### src/rtl/pic_pkg.sv
// Shared types for the 8259 host-side driver: bus phases, bus-cycle kinds,
// controller states and the ICW1 bit positions that steer the config sequence.
package pic_pkg;

    typedef enum logic [2:0] {IDLE, SETUP, STROBE, HOLD, GAP} phase_t;
    typedef enum logic [1:0] {WRITE, READ, ACK1, ACK2} kind_t;
    typedef enum logic [2:0] {
        CTL_IDLE, CTL_ICW1, CTL_ICW2, CTL_ICW3, CTL_ICW4, CTL_ACK1, CTL_ACK2, CTL_REQ
    } ctl_t;

    localparam int ICW1_IC4  = 0;
    localparam int ICW1_SNGL = 1;
    localparam int ICW1_D4   = 4;

    // Which ICW follows the one just written; CTL_IDLE means the sequence is complete.
    function automatic ctl_t next_icw(input ctl_t cur, input logic sngl, input logic ic4);
        next_icw = CTL_IDLE;
        case (cur)
            CTL_ICW1: next_icw = CTL_ICW2;
            CTL_ICW2: begin
                if (!sngl)
                    next_icw = CTL_ICW3;
                else if (ic4)
                    next_icw = CTL_ICW4;
            end
            CTL_ICW3: if (ic4) next_icw = CTL_ICW4;
            default:  next_icw = CTL_IDLE;
        endcase
    endfunction

endpackage

### src/rtl/pic_bus_cycle.sv
// One 8259 bus cycle (write, read or INTA pulse). Every bus pin is a flop loaded
// from the next-phase decode, so strobes move exactly with the phase register.
module pic_bus_cycle
    import pic_pkg::*;
#(
    parameter int PULSE_CYCLES = 2,
    parameter int GAP_CYCLES   = 1
) (
    input  logic       clk,
    input  logic       rst_n,
    input  logic       start,
    input  kind_t      kind,
    input  logic       a0,
    input  logic [7:0] data,
    input  logic [7:0] data_in,
    output logic       idle,
    output logic       done,
    output phase_t     phase,
    output logic       cs,
    output logic       wd,
    output logic       rd,
    output logic       inta,
    output logic       a0_bus,
    output logic [7:0] data_out,
    output logic       data_oe,
    output logic       rd_valid,
    output logic [7:0] rd_data,
    output logic       vector_valid,
    output logic [7:0] vector
);

    localparam logic [7:0] PULSE_LAST = 8'(PULSE_CYCLES - 1);
    localparam logic [7:0] GAP_LAST   = 8'(GAP_CYCLES - 1);

    phase_t     phase_q, phase_n;
    kind_t      kind_q, kind_n;
    logic [7:0] cnt_q, cnt_n;
    logic       a0_q, a0_n;
    logic [7:0] data_q, data_n;
    logic       bus_on, is_ack, is_wr, capture;

    always_comb begin
        phase_n = phase_q;
        cnt_n   = cnt_q;
        kind_n  = kind_q;
        a0_n    = a0_q;
        data_n  = data_q;
        case (phase_q)
            IDLE: begin
                if (start) begin
                    phase_n = SETUP;
                    kind_n  = kind;
                    a0_n    = a0;
                    data_n  = data;
                end
            end
            SETUP: begin
                phase_n = STROBE;
                cnt_n   = '0;
            end
            STROBE: begin
                if (cnt_q == PULSE_LAST)
                    phase_n = HOLD;
                else
                    cnt_n = cnt_q + 8'd1;
            end
            HOLD: begin
                phase_n = GAP;
                cnt_n   = '0;
            end
            GAP: begin
                if (cnt_q == GAP_LAST)
                    phase_n = IDLE;
                else
                    cnt_n = cnt_q + 8'd1;
            end
            default: phase_n = IDLE;
        endcase
    end

    assign bus_on  = (phase_n == SETUP) || (phase_n == STROBE) || (phase_n == HOLD);
    assign is_ack  = (kind_n == ACK1) || (kind_n == ACK2);
    assign is_wr   = (kind_n == WRITE);
    // The PIC drives the bus during the last strobe cycle; latch it on leaving STROBE.
    assign capture = (phase_q == STROBE) && (cnt_q == PULSE_LAST);

    always_ff @(posedge clk or negedge rst_n) begin
        if (!rst_n) begin
            phase_q      <= IDLE;
            cnt_q        <= '0;
            kind_q       <= WRITE;
            a0_q         <= 1'b0;
            data_q       <= '0;
            cs           <= 1'b1;
            wd           <= 1'b1;
            rd           <= 1'b1;
            inta         <= 1'b1;
            a0_bus       <= 1'b0;
            data_out     <= '0;
            data_oe      <= 1'b0;
            rd_valid     <= 1'b0;
            rd_data      <= '0;
            vector_valid <= 1'b0;
            vector       <= '0;
        end else begin
            phase_q      <= phase_n;
            cnt_q        <= cnt_n;
            kind_q       <= kind_n;
            a0_q         <= a0_n;
            data_q       <= data_n;
            cs           <= !(bus_on && !is_ack);
            wd           <= !((phase_n == STROBE) && is_wr);
            rd           <= !((phase_n == STROBE) && (kind_n == READ));
            inta         <= !((phase_n == STROBE) && is_ack);
            a0_bus       <= (bus_on && !is_ack) ? a0_n : 1'b0;
            data_out     <= (bus_on && is_wr) ? data_n : 8'h00;
            data_oe      <= bus_on && is_wr;
            rd_valid     <= capture && (kind_q == READ);
            vector_valid <= capture && (kind_q == ACK2);
            if (capture && (kind_q == READ))
                rd_data <= data_in;
            if (capture && (kind_q == ACK2))
                vector <= data_in;
        end
    end

    assign idle  = (phase_q == IDLE);
    assign done  = (phase_q == GAP) && (cnt_q == GAP_LAST);
    assign phase = phase_q;

endmodule

### src/rtl/pic_host_driver.sv
// CPU-side master for the 8259: runs the ICW sequence, arbitrates INT acknowledge
// pairs against host OCW/status requests, and hands cycles to pic_bus_cycle.
module pic_host_driver
    import pic_pkg::*;
#(
    parameter int PULSE_CYCLES = 2,
    parameter int GAP_CYCLES   = 1
) (
    input  logic       clk,
    input  logic       rst_n,
    input  logic       cfg_start,
    input  logic [7:0] icw1,
    input  logic [7:0] icw2,
    input  logic [7:0] icw3,
    input  logic [7:0] icw4,
    output logic       cfg_ready,
    output logic       cfg_done,
    input  logic       req_valid,
    input  logic       req_rd,
    input  logic       req_a0,
    input  logic [7:0] req_data,
    output logic       req_ready,
    output logic       rd_valid,
    output logic [7:0] rd_data,
    input  logic       INT,
    output logic       vector_valid,
    output logic [7:0] vector,
    output logic       CS,
    output logic       WD,
    output logic       RD,
    output logic       INTA,
    output logic       A0,
    output logic [7:0] data_out,
    output logic       data_oe,
    input  logic [7:0] data_in
);

    ctl_t       state_q, state_n, after;
    logic       sngl_q, ic4_q, sngl_n, ic4_n;
    logic [7:0] icw2_q, icw3_q, icw4_q;
    logic       eng_idle, eng_done;
    phase_t     eng_phase;
    logic       launch, launch_a0, arb, cfg_accept, cfg_more;
    kind_t      launch_kind;
    logic [7:0] launch_data;

    // Follow-on cycles (next ICW, ACK2) take priority; arbitration only runs once they are exhausted.
    always_comb begin
        state_n     = state_q;
        launch      = 1'b0;
        launch_kind = WRITE;
        launch_a0   = 1'b0;
        launch_data = 8'h00;
        arb         = 1'b0;
        cfg_accept  = 1'b0;
        req_ready   = 1'b0;
        after       = next_icw(state_q, sngl_q, ic4_q);
        if (eng_idle) begin
            if (state_q == CTL_ACK1) begin
                state_n     = CTL_ACK2;
                launch      = 1'b1;
                launch_kind = ACK2;
            end else if (after != CTL_IDLE) begin
                state_n   = after;
                launch    = 1'b1;
                launch_a0 = 1'b1;
                case (after)
                    CTL_ICW2: launch_data = icw2_q;
                    CTL_ICW3: launch_data = icw3_q;
                    default:  launch_data = icw4_q;
                endcase
            end else begin
                arb = 1'b1;
            end
        end
        if (arb) begin
            if (cfg_start && cfg_ready) begin
                cfg_accept  = 1'b1;
                state_n     = CTL_ICW1;
                launch      = 1'b1;
                launch_data = icw1 | (8'h01 << ICW1_D4);
            end else if (INT && cfg_done) begin
                state_n     = CTL_ACK1;
                launch      = 1'b1;
                launch_kind = ACK1;
            end else if (req_valid) begin
                req_ready   = 1'b1;
                state_n     = CTL_REQ;
                launch      = 1'b1;
                launch_kind = req_rd ? READ : WRITE;
                launch_a0   = req_a0;
                launch_data = req_data;
            end else begin
                state_n = CTL_IDLE;
            end
        end
    end

    assign sngl_n   = cfg_accept ? icw1[ICW1_SNGL] : sngl_q;
    assign ic4_n    = cfg_accept ? icw1[ICW1_IC4]  : ic4_q;
    // cfg_ready is a flop, so predict next cycle: engine idle and no forced follow-on cycle.
    assign cfg_more = (state_n == CTL_ACK1) || (next_icw(state_n, sngl_n, ic4_n) != CTL_IDLE);

    always_ff @(posedge clk or negedge rst_n) begin
        if (!rst_n) begin
            state_q   <= CTL_IDLE;
            sngl_q    <= 1'b0;
            ic4_q     <= 1'b0;
            icw2_q    <= '0;
            icw3_q    <= '0;
            icw4_q    <= '0;
            cfg_done  <= 1'b0;
            cfg_ready <= 1'b0;
        end else begin
            state_q   <= state_n;
            sngl_q    <= sngl_n;
            ic4_q     <= ic4_n;
            cfg_ready <= (eng_done || (eng_idle && !launch)) && !cfg_more;
            if (cfg_accept) begin
                icw2_q   <= icw2;
                icw3_q   <= icw3;
                icw4_q   <= icw4;
                cfg_done <= 1'b0;
            end else if ((eng_phase == HOLD) &&
                         (state_q inside {CTL_ICW2, CTL_ICW3, CTL_ICW4}) &&
                         (next_icw(state_q, sngl_q, ic4_q) == CTL_IDLE)) begin
                cfg_done <= 1'b1;
            end
        end
    end

    pic_bus_cycle #(
        .PULSE_CYCLES(PULSE_CYCLES),
        .GAP_CYCLES  (GAP_CYCLES)
    ) u_bus (
        .clk         (clk),
        .rst_n       (rst_n),
        .start       (launch),
        .kind        (launch_kind),
        .a0          (launch_a0),
        .data        (launch_data),
        .data_in     (data_in),
        .idle        (eng_idle),
        .done        (eng_done),
        .phase       (eng_phase),
        .cs          (CS),
        .wd          (WD),
        .rd          (RD),
        .inta        (INTA),
        .a0_bus      (A0),
        .data_out    (data_out),
        .data_oe     (data_oe),
        .rd_valid    (rd_valid),
        .rd_data     (rd_data),
        .vector_valid(vector_valid),
        .vector      (vector)
    );

endmodule

### config.mk
export PLATFORM = ihp-sg13g2
export DESIGN_NAME = pic_host_driver
export DESIGN_NICKNAME = d
export VERILOG_FILES = /design/src/rtl/pic_pkg.sv /design/src/rtl/pic_bus_cycle.sv /design/src/rtl/pic_host_driver.sv
export SDC_FILE = /design/constraint.sdc
export NUM_CORES = 1
export LEC_CHECK = 0
export CAP_MARGIN = 10
export CORE_MARGIN = 24
export CORE_UTILIZATION = 35
export CTS_CLUSTER_SIZE = 6
export DETAILED_ROUTE_END_ITERATION = 10
export DONT_BUFFER_PORTS = 1
export GPL_TIMING_DRIVEN = 0
export HOLD_SLACK_MARGIN = 0.15
export PLACE_DENSITY = 0.57
export SLEW_MARGIN = 10
export SYNTH_ARGS = -nofsm -noshare
export SYNTH_HDL_FRONTEND = slang
export SYNTH_SLANG_ARGS = --single-unit
export TNS_END_PERCENT = 100
### constraint.sdc
create_clock -name clk -period 2.57 [get_ports clk]
set_input_delay 0.1285 -clock clk [delete_from_list [all_inputs] [get_ports clk]]
set_output_delay 0.1285 -clock clk [all_outputs]
set_load 0.01 [all_outputs]
== Word-level counts from Yosys, hierarchy flattened ==
Index checks and enable logic that the tools add are counted.

* Output and inout bits: 35
* Input port bits: 55
* Register bits after elaboration: 85
* Bits in writable memories: 0
* Word-level logic and storage cells: 156
* Latch bits: 0
* Memories: 0
* Bits in read-only memories: 0

* Reductions and logical operators: 38
* Shift-type cells: 0
* Magnitude comparators: 0
* $add $sub $neg: 1
* Equal/unequal tests: 26
* $mul: 0
* Bitwise gates (word level): 0
* Div/mod/pow operators: 0
* Muxes and demuxes: 67

{| class="wikitable"
|+ Operators with widths
! kind !! number
|-
| 8-bit 2-to-1 mux || 11
|-
| 3-bit 2-to-1 mux || 15
|-
| 3-bit by 2-bit == test with 1-bit output, second input constant || 10
|-
| 1-bit 2-to-1 mux || 29
|-
| 8-bit one-hot mux with 3 select lines || 1
|-
| 3-bit one-hot mux with 3 select lines || 2
|-
| 8-bit one-hot mux with 2 select lines || 1
|-
| 1-bit logical AND || 15
|-
| 3-bit one-hot mux with 5 select lines || 1
|-
| 2-bit 2-to-1 mux || 7
|-
| 3-bit by 1-bit == test with 1-bit output, second input constant || 4
|-
| 3-bit == test, second input constant || 4
|-
| 3-bit nonzero test || 4
|-
| 8-bit by 1-bit adder with 8-bit output, second input constant || 1
|-
| 8-bit by 1-bit == test with 1-bit output, second input constant || 1
|-
| 8-bit zero test || 1
|-
| 1-bit zero test || 7
|-
| 2-bit == test, second input constant || 3
|-
| 3-bit zero test || 2
|-
| 1-bit logical OR || 5
|-
| 2-bit by 1-bit == test with 1-bit output, second input constant || 2
|-
| 2-bit inequality test, second input constant || 2
|-
| 3-bit AND reduction || 1
|-
| 2-bit zero test || 1
|-
| other kinds (2) || 2
|}

== Depth between registers and ports, before layout ==
* Depth in word-level cells: 18
* Gate-level depth with buffers: 9
* Mapped depth without buffers: 5

== By module ==
Synthesis repeated with hierarchy kept, for this count alone.

* Cell total of the unflattened synthesis: 390
* Area, all modules: 7494.7 um2

{| class="wikitable"
|+ By module, submodules not included
! module !! instances !! cells an instance !! seq. area each (um2) !! area an instance (um2)
|-
| pic_bus_cycle || 1 || 231 || 2645.4 || 4470.6
|-
| pic_host_driver || 1 || 159 || 1518.7 || 3024.2
|}

== Least setup slack after synthesis ==
No wires, ideal clock.

* Kind: register -> register
* From: register state_q[0]
* To: register u_bus.data_out[0]
* Path slack: 1.205 ns
* Cell stages (with the launch flop): 9
* Required time: 2.430 ns
* Setup time: 0.140 ns
* Data arrival time: 1.225 ns
* Period minus slack after synthesis: 1.365 ns
* Path buffers: 3
* Path through: dfrbpq_1 buf_8 or2_1 buf_4 a221oi_1 or3_1 nand4_1 buf_4 a221oi_1

* Word-level cells in the longest chain between the ends: 17
* Elaborated cells between the ends (all ways): 44
* Classes of those cells: eq/ne (9); mux (30); reduce/logical (5)

{| class="wikitable"
|+ Ends and longest elaborated chain
! item !! line !! text
|-
| from (decl) || pic_host_driver.sv:38 || <nowiki>ctl_t state_q, state_n, after;</nowiki>
|-
| from (signal assigned) || pic_host_driver.sv:115 || <nowiki>state_q <= state_n;</nowiki>
|-
| 3-bit by 2-bit == test with 1-bit output / 3-bit by 1-bit == test with 1-bit output (equally long branches) || pic_pkg.sv:18 || <nowiki>case (cur)</nowiki>
|-
| 3-bit one-hot mux with 3 select lines || pic_pkg.sv:18 ||
|-
| 3-bit nonzero test || pic_host_driver.sv:63 || <nowiki>end else if (after != CTL_IDLE) begin</nowiki>
|-
| 1-bit 2-to-1 mux || pic_host_driver.sv:63 ||
|-
| 1-bit 2-to-1 mux || pic_host_driver.sv:59 || <nowiki>if (state_q == CTL_ACK1) begin</nowiki>
|-
| 1-bit 2-to-1 mux || pic_host_driver.sv:58 || <nowiki>if (eng_idle) begin</nowiki>
|-
| 1-bit 2-to-1 mux || pic_host_driver.sv:86 || <nowiki>end else if (req_valid) begin</nowiki>
|-
| 1-bit 2-to-1 mux || pic_host_driver.sv:82 || <nowiki>end else if (INT && cfg_done) begin</nowiki>
|-
| 1-bit 2-to-1 mux || pic_host_driver.sv:77 || <nowiki>if (cfg_start && cfg_ready) begin</nowiki>
|-
| 1-bit 2-to-1 mux || pic_host_driver.sv:76 || <nowiki>if (arb) begin</nowiki>
|-
| 3-bit 2-to-1 mux || pic_bus_cycle.sv:50 || <nowiki>if (start) begin</nowiki>
|-
| 3-bit one-hot mux with 5 select lines || pic_bus_cycle.sv:48 || <nowiki>case (phase_q)</nowiki>
|-
| 3-bit by 1-bit == test with 1-bit output / 3-bit by 2-bit == test with 1-bit output (equally long branches) || pic_bus_cycle.sv:81 || <nowiki>assign bus_on = (phase_n == SETUP) || (phase_n == STROBE) || (phase_n == HOLD);</nowiki>
|-
| 1-bit logical OR (2 in series) || pic_bus_cycle.sv:81 ||
|-
| 1-bit logical AND || pic_bus_cycle.sv:116 || <nowiki>data_out <= (bus_on && is_wr) ? data_n : 8'h00;</nowiki>
|-
| 8-bit 2-to-1 mux * || pic_bus_cycle.sv:116 ||
|-
| to (signal assigned) || pic_bus_cycle.sv:116 ||
|-
| to (decl) || pic_bus_cycle.sv:24 || <nowiki>output logic [7:0] data_out,</nowiki>
|}

Every way passes the cells marked *; elsewhere a longest branch is shown, timed or not.
A chain may end at the register's enable or synchronous reset.

== Worst setup path in the final report ==
Ends and elaborated chain as after synthesis.

==> impl_metrics.toml <==
[run_status]
outcome = "finished, violations left"
failed_checks = "fanout limit"

[timing]
max_slew_margin = 0.763
tightest_slew_ns = 0.593
fin_crit_sh = 0.818
fmax_mhz = 476
finalSetupTns_ns = 0
slew_violations = 0
drv_fanout = 1
setup_violations = 0
rsz0062_at_grt = "no"
fin_skew_ns = 0.00385
hold_viol = 0
hold_ws_ns = 0.186
fin_crit_ns = 2.10

[cts]
cts_buffers = 17
tritoncts = "done"
clk_pin_slew_ns = 0.03
cts_num_sinks = 85
clockBufferDepth = 2
clockRootBuffer = "buf_8"
clock_latency_ns = 0.29
h-tree-depth = 4

[yosys]
yosys_warnings = 1
ys_seq_area_frac = 0.562
synth_top_area_frac = 0.562
avgSynthCellArea_um2 = 19.1
synth-compound-area-share = 0.110
synthCells = 389
yosys.area_share.simple = 0.155
synth_xor_area_frac = 0.0117
synth.area.top_cells = "dfrbpq_1 (56%), mux2_1 (12%), nand2_1 (3.5%)"
ys.flop_type = "dfrbpq_1"
syn-num-nets = 444
synth_comb_area_leader = "simple AND/OR/NAND/NOR gates"
ys_seq_elements = 85
synth_mux_area_frac = 0.117
synth.distinct_cells = 31
synth_top_cell_by_area = "dfrbpq_1"
syn_area_mm2 = 0.00742

[floorplan]
start_util = 0.365
rows = 37
die_h_um = 194
tap_cells = 0
fp.dieW_um = 194
core_area_mm2 = 0.0203
die_area_mm2 = 0.0375
io_pins = 90

[grt]
grt_pass1_wl_um = 24300
grt.total_usage = 0.0588
antenna_found_initial = 0
grt_overflow = 0
grt_max_degree = 86
grt_pass1_vias = 3352

[drt]
ant_nets = 0
postRouteWirelength_um = 16500
routedWlPerCell_um = 33.0
via_count = 3252
metal3RoutedLength_um = 7360
drcViolationCount = 0
metal2Wirelength_um = 8890
first_pass_iters = 4
metal4_length_um = 284
drt_first_iter_violations = 148
avgViaCountPerCell = 6.49

[final_layout]
nNetsFinal = 547
area.growth.synth_to_final_pct = 25.3
n_antenna_cell = 0
drive_gt1_frac = 0.0459

[worst_hold_path]
worstHoldPathType = "primary input to flop"
hp-start = "req_rd"

[worst_setup_path]
worstPathRequired_ns = 2.71
slowest_delay_ns = 0.49
crit_path_start_kind = "flop"
worstSetupEndpointType = "flop"
path_cells = "buf_8 > buf_1 > or2_1 > buf_4 > a221oi_1 > or3_1 > nand4_1 > buf_4 > buf_1 > a221oi_1"
crit_arrival_ns = 2.24
cp-startpoint = "state_q[0]"
slowest_stage = "a221oi_1"
reg2reg_from = "state_q[0]"
critPathMaxFanout = 8
path_class = "flop to flop"

[placement]
portBuffers = 0
place.gp.congestion = 0.516
hpwl_um = 12000

[flow_run]
cap_violations = 0

[pwr]
p_leak_nw = 759
powerDensity_mw_per_mm2 = 592
irDropWorstVdd_mv = 11.5
layout make-up:
type                       instances  area [um^2]
multi-input combinational        258         2920
clock inverter                    11         59.9
buffer                            24          207
sequential                        85         4160
inverter                          22          120
fill                            1171        11100
timing repair buffer              84         1060
clock buffer                      17          749
sequential cells by signal, indices dropped and copies added, names as in the netlist, 2 cells and up:
signal          count
icw2_q              8
icw3_q              8
icw4_q              8
state_q             3
u_bus.cnt_q         8
u_bus.data_out      8
u_bus.data_q        8
u_bus.kind_q        2
u_bus.phase         3
u_bus.rd_data       8
u_bus.vector        8
final timing paths:
| path | endpoint | slack, ns | cells after the start |
|---|---|---|---|
| worst max-delay path | u_bus.data_out[0] | 0.47 | 10 |
| worst min-delay path | u_bus.kind_q[0] | 0.19 | 4 |
| worst max register to register | u_bus.data_out[0] | 0.47 | 10 |
| worst min register to register | u_bus.data_q[4] | 0.29 | 2 |
| max in group asynchronous | u_bus.a0_bus | 1.25 | 5 |
| min in group asynchronous | u_bus.wd | 0.57 | 2 |
kinds of logic after synthesis:
| group | after synthesis |
|---|---|
| AOI/OAI and AO/OA | 79 |
| xor gates and xnor gates | 6 |
| buffers and inverters | 46 |
| DFF | 85 |
| muxes | 48 |
| and+or+nand+nor | 125 |
Yosys cell counts, types with 3 or more instances:
cell type / count
a21oi_1: 18
a221oi_1: 9
a22oi_1: 23
and2_1: 5
buf_1: 20
dfrbpq_1: 85
inv_1: 22
mux2_1: 48
nand2_1: 36
nand3_1: 8
nand3b_1: 10
nor2_1: 19
nor2b_1: 11
nor3_1: 9
nor4_1: 4
o21ai_1: 27
or3_1: 11
xnor2_1: 3
xor2_1: 3
timing repair:
| action | CTS | global route |
|---|---|---|
| hold buffers | 50 | 0 |
| resized for setup | 0 | 0 |
| setup buffers | 0 | 0 |
| hold endpoints to repair | 145 | 0 |
report_power, final:
part	switching, W	internal [W]
sequential	0.000237	0.00250
clock	0.000426	0.000943
combinational	0.000751	0.000641
total	0.00141	0.00408
cell usage in the layout, fill, tap and decap left out, types with 10 or more instances in the layout:
cell           synthesis  layout
dfrbpq_1              85      85
mux2_1                48      48
o21ai_1               27      27
dlygate4sd3_1          0      50
nand3b_1              10      10
buf_16                 0      16
a21oi_1               18      18
nor2b_1               11      11
or3_1                 11      11
nand2_1               36      36
buf_1                 20      54
nor2_1                19      19
inv_1                 22      33
a22oi_1               23      23
stage by stage:
step | std cells | cell area, um^2 | power (W) | util | setup WS [ns]
global route | 501 | 9290 | 0.00577 | 0.457 | 0.350
floorplan | 389 | 7420 | 0.00365 | - | 1.21
finish | 501 | 9290 | 0.00550 | 0.457 | 0.468
global placement | 389 | 7420 | 0.00397 | 0.365 | 0.792
CTS | 486 | 9180 | 0.00554 | 0.451 | 0.169
detailed placement | 408 | 7550 | 0.00405 | 0.371 | 0.488
critical path, delay by kind of cell, from the launching register on:
kind            cells  cell delay, ns
simple gates        3            0.52
flops               1            0.18
buf+inv             5            0.57
compound gates      2            0.68
metal layers:
metal | up-vias | share of wire | GRT usage
Metal5 | - | 0 | 0
Metal4 | 0 | 0.017 | 0
Metal1 | 1669 | - | -
Metal3 | 56 | 0.45 | 0.0946
Metal2 | 1527 | 0.54 | 0.146
Power figures use the tool's default switching activity.
